The PDK used here is ASAP7 with modified .lib files: the timing, capacitance and power values were changed, while the .lef, .gds and wire RC files are unchanged. All results below are for the modified .lib, and differ from what the original PDK gives.

`src/rtl/if_id_stage.sv`:
```
// IF/ID pipeline register: valid/ready handshake with a 2-entry skid buffer
// (main + skid), synchronous flush and a saturating decode-stall counter.
module if_id_stage #(
    parameter int unsigned         INSTR_W   = 32,
    parameter int unsigned         PC_W      = 32,
    parameter logic [INSTR_W-1:0]  NOP_INSTR = INSTR_W'(32'h0000_0000),
    parameter int unsigned         CNT_W     = 16
) (
    input  logic               clk,
    input  logic               rst,
    input  logic               in_valid,
    output logic               in_ready,
    input  logic [INSTR_W-1:0] in_instr,
    input  logic [PC_W-1:0]    in_npc,
    input  logic               flush,
    output logic               out_valid,
    input  logic               out_ready,
    output logic [INSTR_W-1:0] out_instr,
    output logic [PC_W-1:0]    out_npc,
    output logic [CNT_W-1:0]   stall_cnt
);

    logic               out_valid_q,  out_valid_d;
    logic [INSTR_W-1:0] out_instr_q,  out_instr_d;
    logic [PC_W-1:0]    out_npc_q,    out_npc_d;
    logic               skid_valid_q, skid_valid_d;
    logic [INSTR_W-1:0] skid_instr_q, skid_instr_d;
    logic [PC_W-1:0]    skid_npc_q,   skid_npc_d;
    logic               in_ready_q,   in_ready_d;
    logic [CNT_W-1:0]   stall_cnt_q,  stall_cnt_d;

    logic accept;
    logic drain;

    // Next-state for the entries; branches mirror the transfer priorities.
    always_comb begin
        accept       = in_valid && in_ready_q;
        drain        = out_valid_q && out_ready;
        out_valid_d  = out_valid_q;
        out_instr_d  = out_instr_q;
        out_npc_d    = out_npc_q;
        skid_valid_d = skid_valid_q;
        skid_instr_d = skid_instr_q;
        skid_npc_d   = skid_npc_q;
        stall_cnt_d  = stall_cnt_q;

        if (flush) begin
            out_valid_d  = 1'b0;
            skid_valid_d = 1'b0;
            out_instr_d  = NOP_INSTR;
            out_npc_d    = '0;
        end else if (skid_valid_q) begin
            if (drain) begin
                out_valid_d  = 1'b1;
                out_instr_d  = skid_instr_q;
                out_npc_d    = skid_npc_q;
                skid_valid_d = 1'b0;
            end
        end else if (accept) begin
            if (!out_valid_q || drain) begin
                out_valid_d = 1'b1;
                out_instr_d = in_instr;
                out_npc_d   = in_npc;
            end else begin
                skid_valid_d = 1'b1;
                skid_instr_d = in_instr;
                skid_npc_d   = in_npc;
            end
        end else if (drain) begin
            out_valid_d = 1'b0;
        end

        // Ready is registered so fetch never sees a combinational path from decode.
        in_ready_d = !skid_valid_d;

        if (out_valid_q && !out_ready && (stall_cnt_q != {CNT_W{1'b1}})) begin
            stall_cnt_d = stall_cnt_q + CNT_W'(1);
        end
    end

    always_ff @(posedge clk or posedge rst) begin
        if (rst) begin
            out_valid_q  <= 1'b0;
            out_instr_q  <= NOP_INSTR;
            out_npc_q    <= '0;
            skid_valid_q <= 1'b0;
            skid_instr_q <= '0;
            skid_npc_q   <= '0;
            in_ready_q   <= 1'b1;
            stall_cnt_q  <= '0;
        end else begin
            out_valid_q  <= out_valid_d;
            out_instr_q  <= out_instr_d;
            out_npc_q    <= out_npc_d;
            skid_valid_q <= skid_valid_d;
            skid_instr_q <= skid_instr_d;
            skid_npc_q   <= skid_npc_d;
            in_ready_q   <= in_ready_d;
            stall_cnt_q  <= stall_cnt_d;
        end
    end

    assign in_ready  = in_ready_q;
    assign out_valid = out_valid_q;
    assign out_instr = out_instr_q;
    assign out_npc   = out_npc_q;
    assign stall_cnt = stall_cnt_q;

endmodule

```
`config.mk`:
```
export PLATFORM = asap7
export DESIGN_NAME = if_id_stage
export DESIGN_NICKNAME = d
export VERILOG_FILES = /design/src/rtl/if_id_stage.sv
export SDC_FILE = /design/constraint.sdc
export NUM_CORES = 1
export LEC_CHECK = 0
export ABC_AREA = 1
export BC_NLDM_LIB_FILES = /design/modified/asap7sc7p5t_AO_RVT_FF_nldm_211120.lib /design/modified/asap7sc7p5t_INVBUF_RVT_FF_nldm_220122.lib /design/modified/asap7sc7p5t_OA_RVT_FF_nldm_211120.lib /design/modified/asap7sc7p5t_SIMPLE_RVT_FF_nldm_211120.lib /design/modified/asap7sc7p5t_SEQ_RVT_FF_nldm_220123.lib
export BUFFER_PORTS_ARGS = -buffer_cell BUFx2_ASAP7_75t_R
export CAP_MARGIN = 20
export CORE_UTILIZATION = 35
export CORNER = BC
export CTS_BUF_LIST = BUFx8_ASAP7_75t_R
export DETAILED_ROUTE_END_ITERATION = 16
export PLACE_DENSITY_LB_ADDON = 0.1
export SETUP_SLACK_MARGIN = 20.0
export SLEW_MARGIN = 0
export SYNTH_ARGS = -nofsm -noshare
export SYNTH_HDL_FRONTEND = slang
export SYNTH_SLANG_ARGS = --single-unit
```
`constraint.sdc`:
```
# times in ps, capacitances in fF
create_clock -name clk -period 792 [get_ports clk]
set_input_delay 0 -clock clk [delete_from_list [all_inputs] [get_ports clk]]
set_output_delay 0 -clock clk [all_outputs]
set_load 0.5 [all_outputs]
```
`asap7_excerpts/config.mk`:
```
# Some lines of asap7/config.mk
# A value set with ?= is a default, which the design's own settings replace.
export DONT_USE_CELLS          = *x1p*_ASAP7* *xp*_ASAP7*
export DONT_USE_CELLS          += SDF* ICG*
export IO_PLACER_H             ?= M4
export IO_PLACER_V             ?= M5
export MIN_ROUTING_LAYER       ?= M2
export MIN_CLK_ROUTING_LAYER   ?= M4
export MAX_ROUTING_LAYER       ?= M7
```
`asap7_excerpts/tech.lef`:
```
# Some lines of asap7/lef/asap7_tech_1x_201209.lef
LAYER M1
  TYPE ROUTING ;
  DIRECTION VERTICAL ;
  PITCH 0.036 ;
  WIDTH 0.018 ;
END M1
LAYER M2
  TYPE ROUTING ;
  DIRECTION HORIZONTAL ;
  WIDTH 0.018 ;
  PITCH 0.045 0.036 ;
END M2
LAYER M3
  TYPE ROUTING ;
  DIRECTION VERTICAL ;
  PITCH 0.036 ;
  WIDTH 0.018 ;
END M3
LAYER M4
  TYPE ROUTING ;
  DIRECTION HORIZONTAL ;
  PITCH 0.048 ;
  WIDTH 0.024 ;
END M4
LAYER M5
  TYPE ROUTING ;
  DIRECTION VERTICAL ;
  PITCH 0.048 ;
  WIDTH 0.024 ;
END M5
LAYER M6
  TYPE ROUTING ;
  DIRECTION HORIZONTAL ;
  PITCH 0.064 ;
  WIDTH 0.032 ;
END M6
LAYER M7
  TYPE ROUTING ;
  DIRECTION VERTICAL ;
  PITCH 0.064 ;
  WIDTH 0.032 ;
  TYPE ROUTING ;
  DIRECTION VERTICAL ;
END M7
# Some lines of asap7/lef/asap7sc7p5t_28_R_1x_220121a.lef
SITE asap7sc7p5t
  CLASS CORE ;
  SIZE 0.054 BY 0.270 ;
END asap7sc7p5t
```
`asap7_excerpts/setRC.tcl`:
```
# Some lines of asap7/setRC.tcl
# kohm/um and fF/um, for estimates until the routed wires are extracted.
set_layer_rc -layer M2 -resistance 4.62311E-02 -capacitance 1.84542E-01
set_layer_rc -layer M3 -resistance 3.63251E-02 -capacitance 1.53955E-01
set_layer_rc -layer M4 -resistance 2.03083E-02 -capacitance 1.89434E-01
set_layer_rc -layer M5 -resistance 1.93005E-02 -capacitance 1.71593E-01
set_layer_rc -layer M6 -resistance 1.18619E-02 -capacitance 1.76146E-01
set_layer_rc -layer M7 -resistance 1.25311E-02 -capacitance 1.47030E-01
set_wire_rc -signal -resistance 3.23151E-02 -capacitance 1.73323E-01
set_wire_rc -clock -resistance 5.13971E-02 -capacitance 1.44549E-01
```
`asap7_excerpts/modified/cells.lib`:
```
/* Modified .lib (not the original ASAP7 values) */
/* An excerpt, not the whole library; the values are the modified ones that the flow read. It holds,
   for a selection of cell families, the type with the most instances after synthesis (run 1). It
   also covers part of the worst setup path after synthesis (run 1). Delay tables are given for some
   arcs of that path, cut to the rows and columns near its slews and loads. Of an arc's conditions,
   only those that set its delay on the path are kept. Further tables are examples, with their first
   few index points only. Units and nominal conditions, the same in each file, are given once. Other
   cells, attributes and tables are omitted. */
/* /design/modified/asap7sc7p5t_AO_RVT_FF_nldm_211120.lib (modified) */
library (asap7sc7p5t_AO_RVT_FF_nldm_211120) {
  delay_model : table_lookup;
  capacitive_load_unit (1,ff);
  leakage_power_unit : "1pW";
  time_unit : "1ps";
  voltage_unit : "1V";
  input_threshold_pct_fall : 50;
  input_threshold_pct_rise : 50;
  nom_voltage : 0.77;
  output_threshold_pct_fall : 50;
  output_threshold_pct_rise : 50;
  slew_lower_threshold_pct_fall : 10;
  slew_lower_threshold_pct_rise : 10;
  slew_upper_threshold_pct_fall : 90;
  slew_upper_threshold_pct_rise : 90;
  lu_table_template (delay_template_7x7_x1) {
    variable_1 : input_net_transition;
    variable_2 : total_output_net_capacitance;
  }
  cell (AO21x1_ASAP7_75t_R) {
    area : 0.08748;
    leakage_power () {
      value : 59.871;
    }
    pin (Y) {
      direction : output;
      function : "(A1 * A2) + (B)";
      timing () {
        related_pin : "A1";
        timing_sense : positive_unate;
        timing_type : combinational;
        cell_rise (delay_template_7x7_x1) {
          index_1 ("5, 10, 20");
          index_2 ("0.72, 1.44");
          values ( \
            "13.7822, 16.3247", \
            "14.7635, 17.3102", \
            "16.3883, 18.9815" \
          );
        }
      }
    }
    pin (A1) {
      direction : input;
      capacitance : 0.613808;
    }
    pin (A2) {
      direction : input;
      capacitance : 0.627831;
    }
    pin (B) {
      direction : input;
      capacitance : 0.628118;
    }
  }
}
/* /design/modified/asap7sc7p5t_INVBUF_RVT_FF_nldm_220122.lib (modified) */
library (asap7sc7p5t_INVBUF_RVT_FF_nldm_211120) {
  lu_table_template (delay_template_7x7_x1) {
    variable_1 : input_net_transition;
    variable_2 : total_output_net_capacitance;
  }
  cell (BUFx6f_ASAP7_75t_R) {
    area : 0.1458;
    leakage_power () {
      value : 229.618;
    }
    pin (Y) {
      direction : output;
      function : "A";
      timing () {
        related_pin : "A";
        timing_sense : positive_unate;
        timing_type : combinational;
        cell_rise (delay_template_7x7_x1) {
          index_1 ("10, 20, 40");
          index_2 ("2.88, 5.76, 11.52, 23.04");
          values ( \
            "14.796, 16.7565, 20.1345, 26.3903", \
            "17.7369, 19.7201, 23.1127, 29.4065", \
            "21.7658, 23.8046, 27.2822, 33.5738" \
          );
        }
      }
    }
    pin (A) {
      direction : input;
      capacitance : 1.38649;
    }
  }
  cell (INVx1_ASAP7_75t_R) {
    area : 0.04374;
    leakage_power () {
      value : 31.9639;
    }
    pin (Y) {
      direction : output;
      function : "!A";
      timing () {
        related_pin : "A";
        timing_sense : negative_unate;
        timing_type : combinational;
        cell_fall (delay_template_7x7_x1) {
          index_1 ("10, 20");
          index_2 ("0.72, 1.44");
          values ( \
            "8.33371, 11.1908", \
            "10.4924, 14.3259" \
          );
        }
      }
    }
    pin (A) {
      direction : input;
      capacitance : 0.546973;
    }
  }
}
/* /design/modified/asap7sc7p5t_OA_RVT_FF_nldm_211120.lib (modified) */
library (asap7sc7p5t_OA_RVT_FF_nldm_211120) {
  lu_table_template (delay_template_7x7_x1) {
    variable_1 : input_net_transition;
    variable_2 : total_output_net_capacitance;
  }
  power_lut_template (power_template_7x7_x1) {
    variable_1 : input_transition_time;
    variable_2 : total_output_net_capacitance;
  }
  cell (OAI21x1_ASAP7_75t_R) {
    area : 0.11664;
    leakage_power () {
      value : 126.373;
    }
    pin (Y) {
      direction : output;
      function : "(!A1 * !A2) + (!B)";
      timing () {
        related_pin : "B";
        timing_sense : negative_unate;
        timing_type : combinational;
        when : "(!A1 * A2)";
        cell_rise (delay_template_7x7_x1) {
          index_1 ("10, 20, 40");
          index_2 ("0.72, 1.44");
          values ( \
            "4.7317, 5.80355", \
            "6.15755, 7.61545", \
            "8.09306, 10.0756" \
          );
        }
      }
      internal_power () {
        related_pin : "B";
        when : "(!A1 * A2)";
        rise_power (power_template_7x7_x1) {
          index_1 ("5, 10");
          index_2 ("0.72, 1.44");
          values ( \
            "0.425914, 0.43415", \
            "0.416048, 0.421017" \
          );
        }
      }
    }
    pin (A1) {
      direction : input;
      capacitance : 1.0905;
    }
    pin (A2) {
      direction : input;
      capacitance : 0.94945;
    }
    pin (B) {
      direction : input;
      capacitance : 1.21342;
    }
  }
}
/* /design/modified/asap7sc7p5t_SIMPLE_RVT_FF_nldm_211120.lib (modified) */
library (asap7sc7p5t_SIMPLE_RVT_FF_nldm_250407) {
  lu_table_template (delay_template_7x7) {
    variable_1 : input_net_transition;
    variable_2 : total_output_net_capacitance;
  }
  power_lut_template (power_template_7x7) {
    variable_1 : input_transition_time;
    variable_2 : total_output_net_capacitance;
  }
  cell (AND2x2_ASAP7_75t_R) {
    area : 0.08748;
    cell_leakage_power : 67.6282;
    leakage_power () {
      value : 67.6282;
    }
    pin (Y) {
      direction : output;
      function : "(A * B)";
      timing () {
        related_pin : "A";
        timing_sense : positive_unate;
        timing_type : combinational;
        cell_rise (delay_template_7x7) {
          index_1 ("5, 10");
          index_2 ("1.44, 2.88");
          values ( \
            "14.0734, 16.4832", \
            "15.0128, 17.4203" \
          );
        }
      }
    }
    pin (A) {
      direction : input;
      capacitance : 0.542906;
    }
    pin (B) {
      direction : input;
      capacitance : 0.553931;
    }
  }
  cell (NAND2x1_ASAP7_75t_R) {
    area : 0.08748;
    cell_leakage_power : 55.4973;
    leakage_power () {
      value : 55.4973;
    }
    pin (Y) {
      direction : output;
      function : "(!A) + (!B)";
      timing () {
        related_pin : "B";
        timing_sense : negative_unate;
        timing_type : combinational;
        cell_fall (delay_template_7x7) {
          index_1 ("10, 20, 40");
          index_2 ("0.72, 1.44");
          values ( \
            "7.14679, 9.25388", \
            "8.65544, 11.4525", \
            "10.3659, 14.1196" \
          );
        }
      }
      internal_power () {
        related_pin : "B";
        rise_power (power_template_7x7) {
          index_1 ("5, 10");
          index_2 ("0.72, 1.44");
          values ( \
            "0.137266, 0.150076", \
            "0.125194, 0.136309" \
          );
        }
      }
    }
    pin (A) {
      direction : input;
      capacitance : 1.13293;
    }
    pin (B) {
      direction : input;
      capacitance : 1.13458;
    }
  }
  cell (NOR2x1_ASAP7_75t_R) {
    area : 0.08748;
    cell_leakage_power : 37.6158;
    leakage_power () {
      value : 37.6158;
    }
    pin (Y) {
      direction : output;
      function : "(!A * !B)";
    }
    pin (A) {
      direction : input;
      capacitance : 0.99139;
    }
    pin (B) {
      direction : input;
      capacitance : 1.00481;
    }
  }
  cell (NOR2x2_ASAP7_75t_R) {
    area : 0.1458;
    pin (Y) {
      direction : output;
      function : "(!A * !B)";
      timing () {
        related_pin : "A";
        timing_sense : negative_unate;
        timing_type : combinational;
        cell_rise (delay_template_7x7) {
          index_1 ("10, 20, 40, 80");
          index_2 ("2.88, 5.76");
          values ( \
            "9.22466, 12.7095", \
            "11.0125, 14.88", \
            "13.4321, 18.0609", \
            "16.6017, 22.4725" \
          );
        }
      }
    }
    pin (A) {
      direction : input;
      capacitance : 1.91856;
    }
    pin (B) {
      direction : input;
      capacitance : 2.02619;
    }
  }
  cell (OR3x2_ASAP7_75t_R) {
    area : 0.10206;
    cell_leakage_power : 159.936;
    leakage_power () {
      value : 159.936;
    }
    pin (Y) {
      direction : output;
      function : "(A) + (B) + (C)";
      timing () {
        related_pin : "C";
        timing_sense : positive_unate;
        timing_type : combinational;
        cell_fall (delay_template_7x7) {
          index_1 ("10, 20, 40");
          index_2 ("1.44, 2.88, 5.76");
          values ( \
            "21.7784, 24.2883, 28.3428", \
            "23.2398, 25.7463, 29.8068", \
            "25.7812, 28.341, 32.4592" \
          );
        }
      }
    }
    pin (A) {
      direction : input;
      capacitance : 0.73312;
    }
    pin (B) {
      direction : input;
      capacitance : 0.68671;
    }
    pin (C) {
      direction : input;
      capacitance : 0.720617;
    }
  }
  cell (TIEHIx1_ASAP7_75t_R) {
    area : 0.04374;
    cell_leakage_power : 0.78701;
    leakage_power () {
      value : 0.78701;
    }
    pin (H) {
      direction : output;
      function : "1";
    }
  }
  cell (XOR2x2_ASAP7_75t_R) {
    area : 0.16038;
    cell_leakage_power : 167.183;
    leakage_power () {
      value : 167.183;
    }
    pin (Y) {
      direction : output;
      function : "(A * !B) + (!A * B)";
      timing () {
        related_pin : "A";
        timing_sense : non_unate;
        timing_type : combinational;
        cell_rise (delay_template_7x7) {
          index_1 ("5, 10");
          index_2 ("1.44, 2.88, 5.76");
          values ( \
            "29.808, 33.1441, 38.823", \
            "31.7015, 35.0429, 40.7206" \
          );
        }
      }
    }
    pin (A) {
      direction : input;
      capacitance : 0.896243;
    }
    pin (B) {
      direction : input;
      capacitance : 0.973566;
    }
  }
}
/* /design/modified/asap7sc7p5t_SEQ_RVT_FF_nldm_220123.lib (modified) */
library (asap7sc7p5t_SEQ_RVT_FF_nldm_220123) {
  lu_table_template (delay_template_7x7) {
    variable_1 : input_net_transition;
    variable_2 : total_output_net_capacitance;
  }
  power_lut_template (passive_power_template_7x1) {
    variable_1 : input_transition_time;
  }
  cell (DFFASRHQNx1_ASAP7_75t_R) {
    area : 0.37908;
    leakage_power () {
      value : 131.563;
    }
    pin (QN) {
      direction : output;
      function : "IQN";
      timing () {
        related_pin : "CLK";
        timing_sense : non_unate;
        timing_type : rising_edge;
        cell_fall (delay_template_7x7) {
          index_1 ("5, 10");
          index_2 ("1.44, 2.88, 5.76");
          values ( \
            "32.3526, 37.4053, 45.1119", \
            "33.5823, 38.6356, 46.3399" \
          );
        }
      }
    }
    pin (CLK) {
      direction : input;
      capacitance : 0.503152;
      internal_power () {
        when : "(!D * !RESETN * !SETN * !QN)";
        rise_power (passive_power_template_7x1) {
          index_1 ("5, 10");
          values ( \
            "0.291015, 0.286804" \
          );
        }
      }
    }
    pin (D) {
      direction : input;
      capacitance : 0.623429;
    }
    pin (RESETN) {
      direction : input;
      capacitance : 0.802909;
    }
    pin (SETN) {
      direction : input;
      capacitance : 1.16446;
    }
    ff (IQN,IQNN) {
      clear : "!SETN";
      clocked_on : "CLK";
      next_state : "!D";
      preset : "!RESETN";
    }
  }
}
```
Results with the modified .lib:
-- After elaboration in Yosys (flattened, before gate mapping)
Index checks and enable logic that the tools add are counted.
- add/subtract/negate cells: 1
- equality and inequality tests: 3
- muxes and demuxes: 21
- bitwise operators: 3
- reduce and logical (&&, ||, !) cells: 14
- operators by type and width (cell ; count):
    $mux 32 ; 10
    $add 16x1->16 const B ; 1
    $ne 16x16->1 const B ; 1
    $mux 1 ; 11
    $reduce_bool 3->1 ; 3
    $reduce_and 3->1 ; 2
    $logic_and 1x1->1 ; 4
    $ne 4x3->1 const B ; 1
    $reduce_and 4->1 ; 1
    $logic_not 1->1 ; 3
    $ne 3x2->1 const B ; 1
    $not 1->1 ; 3
    $logic_or 1x1->1 ; 1
- bits in registers: 147
- word-level logic and storage cells: 50

-- Longest topological paths before layout
Gate-level depths: netlist (run 1).
- depth after elaboration: 7
- mapped depth: 8
- depth with buffers taken out: 7

-- Worst setup path after synthesis (run 1)
Ideal clock, no wire load.
- path kind: register -> register
- from: reg out_valid_q (netlist: out_valid)
- to: reg skid_instr_q[0]
- setup time: 12.0 ps
- data arrival time: 157.1 ps
- data required time: 780.0 ps
- path slack: 622.9 ps
- stages on the path, launching flop included: 9
- cells stage by stage: DFFASRHQNx1 > NOR2x2 > INVx1 > OR3x2 > NOR2x2 > BUFx6f > BUFx6f > NAND2x1 > OAI21x1
- cells in the longest elaborated chain, start to end: 4
- ends and longest elaborated chain (element ; RTL line ; RTL):
    start, declared ; 23 ; logic out_valid_q, out_valid_d;
    start signal, assigned ; 92 ; out_valid_q <= out_valid_d;
    $logic_not 1->1 or $logic_and 1x1->1 (tied branches) ; 60, 38 ;
    $logic_or 1x1->1 (*) ; 60 ; if (!out_valid_q || drain) begin
    $not 1->1 (no source line) (*) ; n/a ;
    $reduce_and 4->1 (no source line) (*) ; n/a ;
    end signal, assigned ; 96 ; skid_instr_q <= skid_instr_d;
    end, declared ; 27 ; logic [INSTR_W-1:0] skid_instr_q, skid_instr_d;
Mark *: on every way between the ends. The rest lies on a longest branch, timed or not.
A chain may end at the register's enable or synchronous reset.

-- Worst setup path in the final report (run 1)
- from: reg skid_valid_q
- to: reg out_npc_q[18] (netlist: out_npc[18])
- cells in the longest elaborated chain, start to end: 2
- ends and longest elaborated chain (element ; RTL line ; RTL):
    start, declared ; 26 ; logic skid_valid_q, skid_valid_d;
    start signal, assigned ; 95 ; skid_valid_q <= skid_valid_d;
    $ne 3x2->1 (no source line), or another cell as far along ; n/a ;
    $reduce_and 3->1 (no source line) or $mux 32 (tied branches) ; n/a ;
    end signal, assigned ; 94 ; out_npc_q <= out_npc_d;
    end, declared ; 25 ; logic [PC_W-1:0] out_npc_q, out_npc_d;
Several ways; a longest one is shown, not always the timed one.

-- Cells and area after synthesis (run 1), for the excerpt's cell types
- instances and area (cell ; count ; area of all instances (sq um)):
    OAI21x1 ; 148 ; 17.263
    DFFASRHQNx1 ; 147 ; 55.725
    INVx1 ; 145 ; 6.342
    NAND2x1 ; 91 ; 7.961
    AO21x1 ; 65 ; 5.686
    NOR2x1 ; 26 ; 2.274
    BUFx6f ; 21 ; 3.062
    AND2x2 ; 10 ; 0.875
    XOR2x2 ; 7 ; 1.123
    NOR2x2 ; 4 ; 0.583
    OR3x2 ; 1 ; 0.102
    TIEHIx1 ; 1 ; 0.044
    other types (14) ; 123 ; 15.324
    total ; 789 ; 116.363

-- Slew, load and delay along the worst setup path after synthesis (run 1)
Ideal clock, no wire load.
- path kind: register -> register
- launch clock arrival: 0.0 ps
- arcs (cell ; timing arc ; edges ; input slew (ps) ; load (fF) ; arc delay (ps)):
    DFFASRHQNx1 ; CLK->QN ; rise->fall ; 0.0 ; 4.71 ; 41.1
    NOR2x2 ; A->Y ; fall->rise ; 28.4 ; 3.48 ; 12.9
    INVx1 ; A->Y ; rise->fall ; 15.4 ; 0.72 ; 9.5
    OR3x2 ; C->Y ; fall->fall ; 10.8 ; 4.11 ; 26.1
    NOR2x2 ; B->Y ; fall->rise ; 14.6 ; 2.52 ; 9.3
    BUFx6f ; A->Y ; rise->rise ; 13.7 ; 11.20 ; 21.1
    BUFx6f ; A->Y ; rise->rise ; 17.0 ; 11.33 ; 22.1
    NAND2x1 ; B->Y ; rise->fall ; 17.3 ; 1.21 ; 10.0
    OAI21x1 ; B->Y ; fall->rise ; 12.8 ; 0.62 ; 5.0
- data arrival time: 157.1 ps
- data required time: 780.0 ps
- path slack: 622.9 ps

Results with the modified .lib:
==> flow_summary_export.csv, run 1 <==
group,metric,value,unit
run_status,outcome,"complete, no violations",
sta,layout_setup_ws,351,ps
worst_setup_path,worstPathArrival,491,ps
place,gp_congestion,0.541,
cells_and_area,final_area,157,sq um
sta,setup_violations,0,
cts,cts.sinks,147,
sta,grt_setup_unrepaired,"false",
worst_setup_path,worstPathCellList,"INVx2 -> NOR2x2 -> OAI21x1 -> BUFx3 -> NAND2x2 -> BUFx3 -> OAI21x1",
worst_setup_path,endpoint_kind,"flop",
pwr,ir_drop,0.00131,V
global_routing,grt_pass1_wl,4130,um
cts,cts_resized,0,
sta,hold_viol,0,
routing,drt_first_pass_iters,4,
min_path,min_path_type,"in -> reg",
routing,vias,8811,
sta,setup_tns,0,ps
synthesis,ys_top_cells_by_count,"148 x OAI21x1, 147 x DFFASRHQNx1, 145 x INVx1",
cells_and_area,layout.nets,1396,
cts,clockBufferDepth,2,
cells_and_area,multi_input_area,48.3,sq um
cells_and_area,fillCellCount,1837,
floorplanning,core,329,sq um
pwr,p_switching,0.000294,W
pwr,switching_share,36.8,%
synthesis,ys_seq_area_share,47.9,%
synthesis,synth-seq-cells,147,
worst_setup_path,r2r_cells,7,
routing,first_iter_violations,123,
worst_setup_path,cp_slowest_cell,"NAND2x2",
cts,cts_tree,"done",
pwr,comb_power_share,30.0,%
routing,m2_length,1070,um
worst_setup_path,start_kind,"flop",
cells_and_area,ff_latch_area,55.7,sq um
synthesis,synth_top_area_cell,"DFFASRHQNx1",
cts,cts_root_buffer,"BUFx8",
routing,m3_length,1300,um
min_path,min_delay_path_depth,6,
sta,report.final.slew_viol_count,0,
floorplanning,dieArea,409,sq um
place,place_area,133,sq um
routing,post-route-drc-count,0,
floorplanning,fp.dieH,20.2,um
cells_and_area,area_delta_synth_final,34.7,%
routing,vias_per_cell,5.98,
synthesis,synthArstFlopShare,100,%
cells_and_area,drive_gt1_share,36.4,%
floorplanning,ios,151,
job,drv_cap,0,
global_routing,grt_pass1_vias,8377,
synthesis,yosys.area.top_type_share,47.9,%
synthesis,yosysWarnings,1,
routing,wl_m4,151,um
global_routing,grt_overflow,0,
global_routing,grtUsageTotal,7.78,%
routing,wl_per_cell,1.76,um
sta,slew_headroom,10.3,%
global_routing,grt_max_degree,105,
pwr,internal_power,0.000504,W
cts,clk_pin_slew,17,ps
cts,cts-buffers-inserted,17,
place,dp_slack,350,ps
sta,finClkSkew,4.49,ps
place,dp_hpwl,1630,um
synthesis,synth_area,116,sq um
synthesis,synth_cell_type_count,26,
sta,timing.fmax,2270,MHz
synthesis,synthTopCellsByArea,"DFFASRHQNx1 48%, OAI21x1 15%, AOI22x1 8.0%",
pwr,p_per_area,5090,nW/um^2
worst_setup_path,crit_fanout,65,
routing,wl,2600,um
floorplanning,die_width,20.2,um
worst_setup_path,path_class,"reg -> reg",
cts,clk_latency,58,ps
worst_setup_path,required,842,ps
place,port_buffers,150,
floorplanning,initial_core_util,35.3,%
routing,ant_nets,0,
synthesis,avgSynthCellArea,0.147,sq um
worst_setup_path,cp_slowest_stage_delay,116,ps
sta,min_period,441,ps
cells_and_area,n_antenna_cell,0,
synthesis,synth_ff_type,"DFFASRHQNx1",
cts,htreeDepth,4,
pwr,pwr-share-seq,42.8,%
synthesis,syn_inst,789,
floorplanning,rows,67,
sta,tightestPinTransition,287,ps
synthesis,synth_most_common_cell,"OAI21x1",
pwr,clkPwrFrac,27.2,%
sta,post-route-period-util,55.7,%
pwr,total_leakage_power,63.5,nW
[area by class of cell]
type,count,share of cell area [%]
Timing Repair Buffer,424,20.0
Tie cell,147,4.10
Inverter,151,4.31
Sequential cell,147,35.6
Clock inverter,12,0.605
Clock buffer,19,2.12
Multi-Input combinational cell,439,30.8
Tap cell,134,2.49
[cell usage in the layout, fill, tap and decap left out, drive strengths merged]
cell         n
INV        163
AND4         1
XNOR2        1
NAND2       95
NOR2        30
OA21         1
OR3          1
AOI21        7
AO21        65
DFFASRHQN  147
AND3         2
XOR2         7
TIEHI      147
OAI21      148
NAND3        2
AND2        10
AOI22       64
NOR3         5
BUF        443
[per-stage QoR]
stage	std cells	hold WS, ps	power (W)	util, %
final	1473	4.61	0.000798	47.6
after global routing	1473	1.97	0.000831	47.6
after CTS	1449	-37.1	0.000803	47.1
after global placement	1175	21.4	0.000554	40.3
after detailed placement	1176	21.3	0.000556	40.4
after floorplan	935	2.63	0.000506	-
[sequential cells by signal (all words and copies together) (netlist names)]
signal / cells
in_ready: 1
out_instr: 32
out_npc: 32
out_valid: 1
skid_instr_q: 32
skid_npc_q: 32
skid_valid_q: 1
stall_cnt: 16
[power groups by stage]
stage	sequential [W]	combinational, W	clock (W)
5_1_grt	0.000347	0.000255	0.000229
4_1_cts	0.000342	0.000238	0.000222
6_report	0.000342	0.000239	0.000217
3_3_place_gp	0.000347	0.000206	0
2_1_floorplan	0.000343	0.000162	0
3_5_place_dp	0.000347	0.000209	0
[worst max-delay path, delay by kind of cell (launching register included)]
kind,cells,cell delay [ps]
DFF,1,42
and+or+nand+nor,2,173
buffers and inverters,3,162
AOI/OAI and AO/OA,2,24
[metal layers]
layer | part of all wire, % | GRT usage [%]
M2 | 41 | 17.6
M6 | 0 | 0
M5 | 3.1 | 1.92
M4 | 5.8 | 2.35
M7 | 0 | 0
M3 | 50 | 16.0
[final timing paths]
| path | start | to | slack (ps) |
|---|---|---|---|
| worst min register to register | skid_npc_q[11] | skid_npc_q[11] | 29 |
| min in group asynchronous | rst | skid_instr_q[21] | 5 |
| worst min-delay path | in_npc[12] | skid_npc_q[12] | 5 |
| worst max register to register | skid_valid_q | out_npc[18] | 351 |
| worst max-delay path | skid_valid_q | out_npc[18] | 351 |
| max in group asynchronous | rst | in_ready | 645 |
[cells by family after synthesis]
kind of cell / synth area share [%]
compound gates: 28.5
xor+xnor: 1.10
buf+inv: 10.6
flops: 47.9
other cells: 0.0376
simple gates: 11.8
[timing repair]
action | in CTS | in global routing
setup buffers | 0 | 0
hold endpoints to repair | 187 | 42
hold buffers | 242 | 24
Power figures use the tool's default switching activity.
==> run 2: changes to the inputs <==
--- a/config.mk
+++ b/config.mk
@@ -5,7 +5,7 @@
 export SDC_FILE = /design/constraint.sdc
 export NUM_CORES = 1
 export LEC_CHECK = 0
-export ABC_AREA = 1
+export ABC_AREA = 0
 export BC_NLDM_LIB_FILES = /design/modified/asap7sc7p5t_AO_RVT_FF_nldm_211120.lib /design/modified/asap7sc7p5t_INVBUF_RVT_FF_nldm_220122.lib /design/modified/asap7sc7p5t_OA_RVT_FF_nldm_211120.lib /design/modified/asap7sc7p5t_SIMPLE_RVT_FF_nldm_211120.lib /design/modified/asap7sc7p5t_SEQ_RVT_FF_nldm_220123.lib
 export BUFFER_PORTS_ARGS = -buffer_cell BUFx2_ASAP7_75t_R
 export CAP_MARGIN = 20
==> constraint.sdc (replaced) <==
# times in ps, capacitances in fF
create_clock -name clk -period 430 [get_ports clk]
set_input_delay 0 -clock clk [delete_from_list [all_inputs] [get_ports clk]]
set_output_delay 0 -clock clk [all_outputs]
set_load 0.5 [all_outputs]
Results with the modified .lib:
==> run 2 against run 1 <==
  * The run now ends with hold timing unresolved
  * Clock power grew 89%
  * Via count shrank 0.86%
  * Synthesized cell count shrank 6.5%
  * Register-to-register slack lost 200 ps
  * Maximum frequency grew 56%
  * Clock skew shrank 0.49 ps
  * Sequential cell count is the same
  * Combinational power grew 100%
  * Core utilization grew 0.59 points
  * Die area shrank 5.1%
  * Sequential share of layout area grew 1.8 points
  * Power grew 88%
  * Critical path type unchanged
  * Critical endpoint is now skid_instr_q[24]
  * Highest routed layer unchanged
==> flow_summary_export.csv, run 2 <==
group,metric,value,unit
sta,tightestPinTransition,273,ps
sta,setup_tns,0,ps
cts,cts_resized,0,
worst_setup_path,start_kind,"flop",
sta,layout_setup_ws,147,ps
worst_setup_path,path_class,"reg -> reg",
cts,cts-hold-fix-buffers,230,
worst_setup_path,cpLargestDelayFamily,"simple AND/OR/NAND/NOR gates",
synthesis,synth_top_area_cell,"DFFASRHQNx1",
sta,timing.fmax,3530,MHz
cells_and_area,layout.nets,1318,
worst_setup_path,rr_endpoint,"skid_instr_q[24]",
worst_setup_path,worstPathCellList,"OR2x2 -> OR5x2 -> BUFx6f -> NAND2x1 -> OA21x2 -> BUFx2",
place,dp_slack,170,ps
synthesis,synth_area,110,sq um
cts,htreeDepth,4,
worst_setup_path,endpoint_kind,"flop",
global_routing,use_m4,2.51,%
global_routing,gr-usage-m3,15.9,%
worst_setup_path,startpoint,"out_valid",
cts,clockBufferDepth,2,
place,place_area,127,sq um
floorplanning,die_width,19.7,um
worst_setup_path,worst-path-stages,6,
sta,slew_headroom,14.8,%
global_routing,grt_pass1_vias,8421,
worst_setup_path,cp_slowest_cell,"OR5x2",
pwr,p_per_area,10000,nW/um^2
pwr,total_leakage_power,70.3,nW
floorplanning,ios,151,
worst_setup_path,crit-reg2reg-launch,"out_valid",
cts,cts.sinks,147,
cells_and_area,mostFrequentLayoutCell,"BUFx2",
cells_and_area,drive_gt1_share,46.0,%
place,port_buffers,150,
sta,report.final.slew_viol_count,0,
floorplanning,dieArea,388,sq um
cts,cts_tree,"done",
synthesis,synthArstFlopShare,100,%
cells_and_area,ff_latch_area,55.7,sq um
routing,vias_per_cell,6.28,
floorplanning,core,310,sq um
floorplanning,initial_core_util,35.4,%
sta,whs,-8.22,ps
synthesis,yosysWarnings,1,
cells_and_area,fillCellCount,1769,
routing,ant_nets,0,
routing,wl_per_cell,1.81,um
sta,finClkSkew,4.00,ps
synthesis,synth-seq-cells,147,
sta,min_period,283,ps
cells_and_area,final_area,149,sq um
cells_and_area,area_delta_synth_final,36.1,%
cells_and_area,fin_cells,1392,
synthesis,synth_most_common_cell,"DFFASRHQNx1",
sta,grt_setup_unrepaired,"false",
sta,post-route-period-util,65.8,%
cts,cts_setup_buffers,0,
synthesis,avgSynthCellArea,0.149,sq um
sta,setup_violations,0,
routing,drt_first_pass_iters,2,
synthesis,ys_top_cells_by_count,"147 x DFFASRHQNx1, 129 x NAND2x1, 128 x OA21x2",
synthesis,synth_cell_type_count,30,
global_routing,grtUsageTotal,8.12,%
cts,cts_root_buffer,"BUFx8",
synthesis,synthTopCellsByArea,"DFFASRHQNx1 51%, OA21x2 12%, NAND2x1 10%",
global_routing,grt.busiest_layer,"M2",
cts,clk_latency,58,ps
worst_setup_path,reg2reg_slack,147,ps
pwr,ir_drop,0.00311,V
synthesis,syn_inst,738,
worst_setup_path,crit_fanout,48,
cts,clk_pin_slew,15,ps
job,drv_cap,0,
worst_setup_path,required,475,ps
routing,wl,2510,um
synthesis,synth_ff_type,"DFFASRHQNx1",
worst_setup_path,cp.buffers_inverters,2,
routing,post-route-drc-count,0,
sta,hold_viol,8,
min_path,min_path_type,"in -> async",
global_routing,grt.m2_usage,19.0,%
worst_setup_path,cp_slowest_stage_delay,84,ps
global_routing,grt_pass1_wl,4080,um
cells_and_area,multi_input_area,45.0,sq um
worst_setup_path,worstPathArrival,328,ps
worst_setup_path,r2r_cells,6,
run_status,violations,"hold timing",
worst_setup_path,crit_end,"skid_instr_q[24]",
global_routing,grt_overflow,0,
place,place_inst,1116,
global_routing,grt_max_degree,132,
place,dp_hpwl,1490,um
cts,cts-buffers-inserted,17,
synthesis,yosys.area.top_type_share,50.8,%
routing,vias,8735,
cells_and_area,n_antenna_cell,0,
routing,first_iter_violations,135,
cells_and_area,mostFrequentLayoutCells,"394 x BUFx2, 147 x DFFASRHQNx1, 147 x TIEHIx1, 129 x NAND2x1, 128 x OA21x2",
place,gp_congestion,0.520,
floorplanning,fp.dieH,19.7,um
floorplanning,rows,65,
synthesis,ys_seq_area_share,50.8,%
run_status,outcome,"finished with violations",
## run 2: changes by cell type after synthesis, sizes merged, moves of 9 or more
cell   change
AND2       -9
XNOR2     +11
AO21      -64
OR4       +67
NOR2      -23
NAND2     +34
OAI21     -83
OA21     +127
INV       -60
AOI22     -64
## run 2: power breakdown
part	internal (W)	switching, W	total [W]
Sequential	0.000510	0.0000956	0.000606
Clock	0.000208	0.000202	0.000410
Combinational	0.000269	0.000212	0.000481
## run 2: worst min path at each step
stage	from	endpoint	slack, ps	cells past startpoint
2_1_floorplan	in_instr[0]	skid_instr_q[0]	4	1
3_3_place_gp	in_npc[8]	skid_npc_q[8]	19	2
3_5_place_dp	in_npc[9]	skid_npc_q[9]	19	2
4_1_cts	in_npc[15]	skid_npc_q[15]	-3	5
5_1_grt	in_npc[31]	skid_npc_q[31]	0.02	5
6_report	rst	out_instr[1]	-8	2
## run 2: cell type report
type / count / share of cell area [%]
Tap cell: 130 / 2.54
Sequential cell: 147 / 37.3
Clock buffer: 20 / 2.34
Inverter: 91 / 2.71
Timing Repair Buffer: 405 / 20.1
Clock inverter: 12 / 0.615
Multi-Input combinational cell: 440 / 30.1
Tie cell: 147 / 4.30
## run 2: logic make-up after synthesis
kind of cell,count (synthesis),share of synthesized area (%)
simple gates,228,19.4
compound gates,200,19.6
buf+inv,150,8.28
flops,147,50.8
xor+xnor,12,1.86
other cells,1,0.0399
## run 2: stage by stage
| stage | hold slack, ps | total power [W] | util (%) |
|---|---|---|---|
| finish | -8.22 | 0.00150 | 48.2 |
| global route | 0.0241 | 0.00156 | 48.2 |
| CTS | -2.70 | 0.00150 | 47.9 |
| detailed placement | 18.6 | 0.000995 | 41.0 |
| global placement | 18.6 | 0.000994 | 41.0 |
| floorplan | 4.13 | 0.000900 | - |
## run 2: layer usage
layer,routed length [um],share of wire [%]
M2,1050,42
M3,1180,47
M4,185,7.4
M5,91,3.6
M6,0,0
M7,0,0
## run 2: worst register-to-register path, stage delays in order (launching register included)
cell and delay (ps):
DFFASRHQNx1 47, OR2x2 21, OR5x2 84, BUFx6f 65, NAND2x1 26, OA21x2 14
BUFx2 14
==> run 3: changes to the inputs <==
==> constraint.sdc (replaced) <==
# times in ps, capacitances in fF
create_clock -name clk -period 265 [get_ports clk]
set_input_delay 0 -clock clk [delete_from_list [all_inputs] [get_ports clk]]
set_output_delay 0 -clock clk [all_outputs]
set_load 0.5 [all_outputs]
Results with the modified .lib:
==> run 3 against run 2 <==
  * The flow now finishes without violations
  * Combinational power is 64% higher
  * Sequential cell count unchanged
  * Setup slack got worse by 110 ps
  * Die area unchanged
  * Clock-buffer cell count fell by 3
  * Power rose by 62%
  * Core utilization increased by 0.73 points
  * Cell area increased by 1.5%
  * Critical path type unchanged
  * Largest cell class unchanged
  * Largest power group unchanged
==> flow_summary_export.csv, run 3 (synthesis gave the netlist of run 2 again) <==
group,metric,value,unit
routing,wl,2550,um
global_routing,gr-usage-m3,16.0,%
routing,vias_per_cell,6.16,
global_routing,grt_max_degree,70,
routing,first_iter_violations,169,
sta,tightestPinTransition,192,ps
pwr,total_leakage_power,71.9,nW
floorplanning,die_width,19.7,um
cells_and_area,mostFrequentLayoutCell,"BUFx2",
sta,post-route-period-util,87.8,%
pwr,p_total,0.00242,W
min_path,min_path_type,"in -> reg",
cts,cts_root_buffer,"BUFx8",
global_routing,grt.m2_usage,19.2,%
cts,clockBufferDepth,2,
global_routing,grtUsageTotal,8.14,%
global_routing,grt_pass1_vias,8262,
cells_and_area,layout.nets,1340,
place,port_buffers,150,
run_status,outcome,"complete, no violations",
cts,cts_resized,0,
cells_and_area,n_antenna_cell,0,
floorplanning,rows,65,
cells_and_area,drive_gt1_share,46.8,%
floorplanning,dieArea,388,sq um
cells_and_area,area_delta_synth_final,38.2,%
routing,post-route-drc-count,0,
sta,slew_headroom,40.1,%
floorplanning,fp.dieH,19.7,um
worst_setup_path,crit_fanout,28,
routing,vias,8712,
place,gp_congestion,0.522,
global_routing,use_m4,2.38,%
job,drv_cap,0,
sta,setup_violations,0,
global_routing,grt_pass1_wl,4100,um
floorplanning,initial_core_util,35.4,%
sta,finClkSkew,4.11,ps
cts,clk_pin_slew,15,ps
routing,wl_per_cell,1.80,um
pwr,p_per_area,16000,nW/um^2
sta,setup_tns,0,ps
cells_and_area,mostFrequentLayoutCells,"405 x BUFx2, 147 x DFFASRHQNx1, 147 x TIEHIx1, 129 x NAND2x1, 128 x OA21x2",
global_routing,grt.busiest_layer,"M2",
sta,timing.fmax,4300,MHz
cts,cts.sinks,147,
sta,report.final.slew_viol_count,0,
cells_and_area,fillCellCount,1778,
cts,cts-buffers-inserted,17,
floorplanning,ios,151,
sta,hold_viol,0,
cts,clk_latency,58,ps
cts,htreeDepth,4,
worst_setup_path,start_kind,"flop",
sta,grt_setup_unrepaired,"false",
worst_setup_path,worstPathArrival,278,ps
routing,drt_first_pass_iters,4,
floorplanning,core,310,sq um
sta,min_period,233,ps
pwr,ir_drop,0.00454,V
routing,ant_nets,0,
global_routing,grt_overflow,0,
cts,cts_tree,"done",
worst_setup_path,required,310,ps
worst_setup_path,path_class,"reg -> reg",
place,dp_hpwl,1610,um
worst_setup_path,endpoint_kind,"flop",
## run 3: what timing repair did
item,CTS,global route
setup buffers,0,0
hold endpoints to repair,178,62
setup endpoints to repair,0,0
hold buffers,233,22
## run 3: final cells by class
class	instances	area, sq um	share of cell area, %
Clock inverter	15	1.71	1.13
Inverter	91	4.05	2.67
Sequential cell	147	55.7	36.8
Clock buffer	17	2.97	1.96
Multi-Input combinational cell	440	45.0	29.7
Timing Repair Buffer	427	32.0	21.1
Tie cell	147	6.43	4.24
Tap cell	130	3.79	2.50
## run 3: path summary, 6_finish.rpt
kind                                from                to  slack (ps)  cells after the start
min reg2reg                out_instr[24]     out_instr[24]          29                      1
min                         in_instr[15]  skid_instr_q[15]           2                      5
max reg2reg                    out_valid   skid_instr_q[0]          32                      6
max in group asynchronous            rst       out_npc[11]         171                      5
max                            out_valid   skid_instr_q[0]          32                      6
min in group asynchronous            rst   skid_instr_q[4]           9                      4
## run 3: worst max-delay path: stages (launching register included)
cell	delay (ps)
DFFASRHQNx1	47
OR2x2	20
OR5x2	62
BUFx6f	39
NAND2x1	15
OA21x2	14
BUFx2	14
## run 3: report_power, final
group	internal [W]	leakage, nW	switching, W	total, W
logic	0.000444	56.9	0.000347	0.000791
clock network	0.000301	3.21	0.000351	0.000652
registers	0.000826	11.7	0.000156	0.000982
total	0.00157	71.9	0.000854	0.00242
## run 3: per-layer routing
metal	vias up	wire (um)
M3	365	1220
M1	3355	-
M5	0	86
M4	90	172
M2	4902	1070
M7	-	0
M6	0	0
## run 3: per-stage QoR
stage / cells / setup WS (ps) / hold slack, ps / instance area (sq um) / util (%)
2_1_floorplan: 884 / 88.2 / 4.13 / 116 / -
3_3_place_gp: 1127 / 53.1 / 18.7 / 128 / 41.4
3_5_place_dp: 1127 / 51.6 / 18.8 / 128 / 41.4
4_1_cts: 1392 / 36.0 / -23.0 / 150 / 48.4
5_1_grt: 1414 / 24.3 / 0.0574 / 152 / 48.9
6_report: 1414 / 32.2 / 2.41 / 152 / 48.9
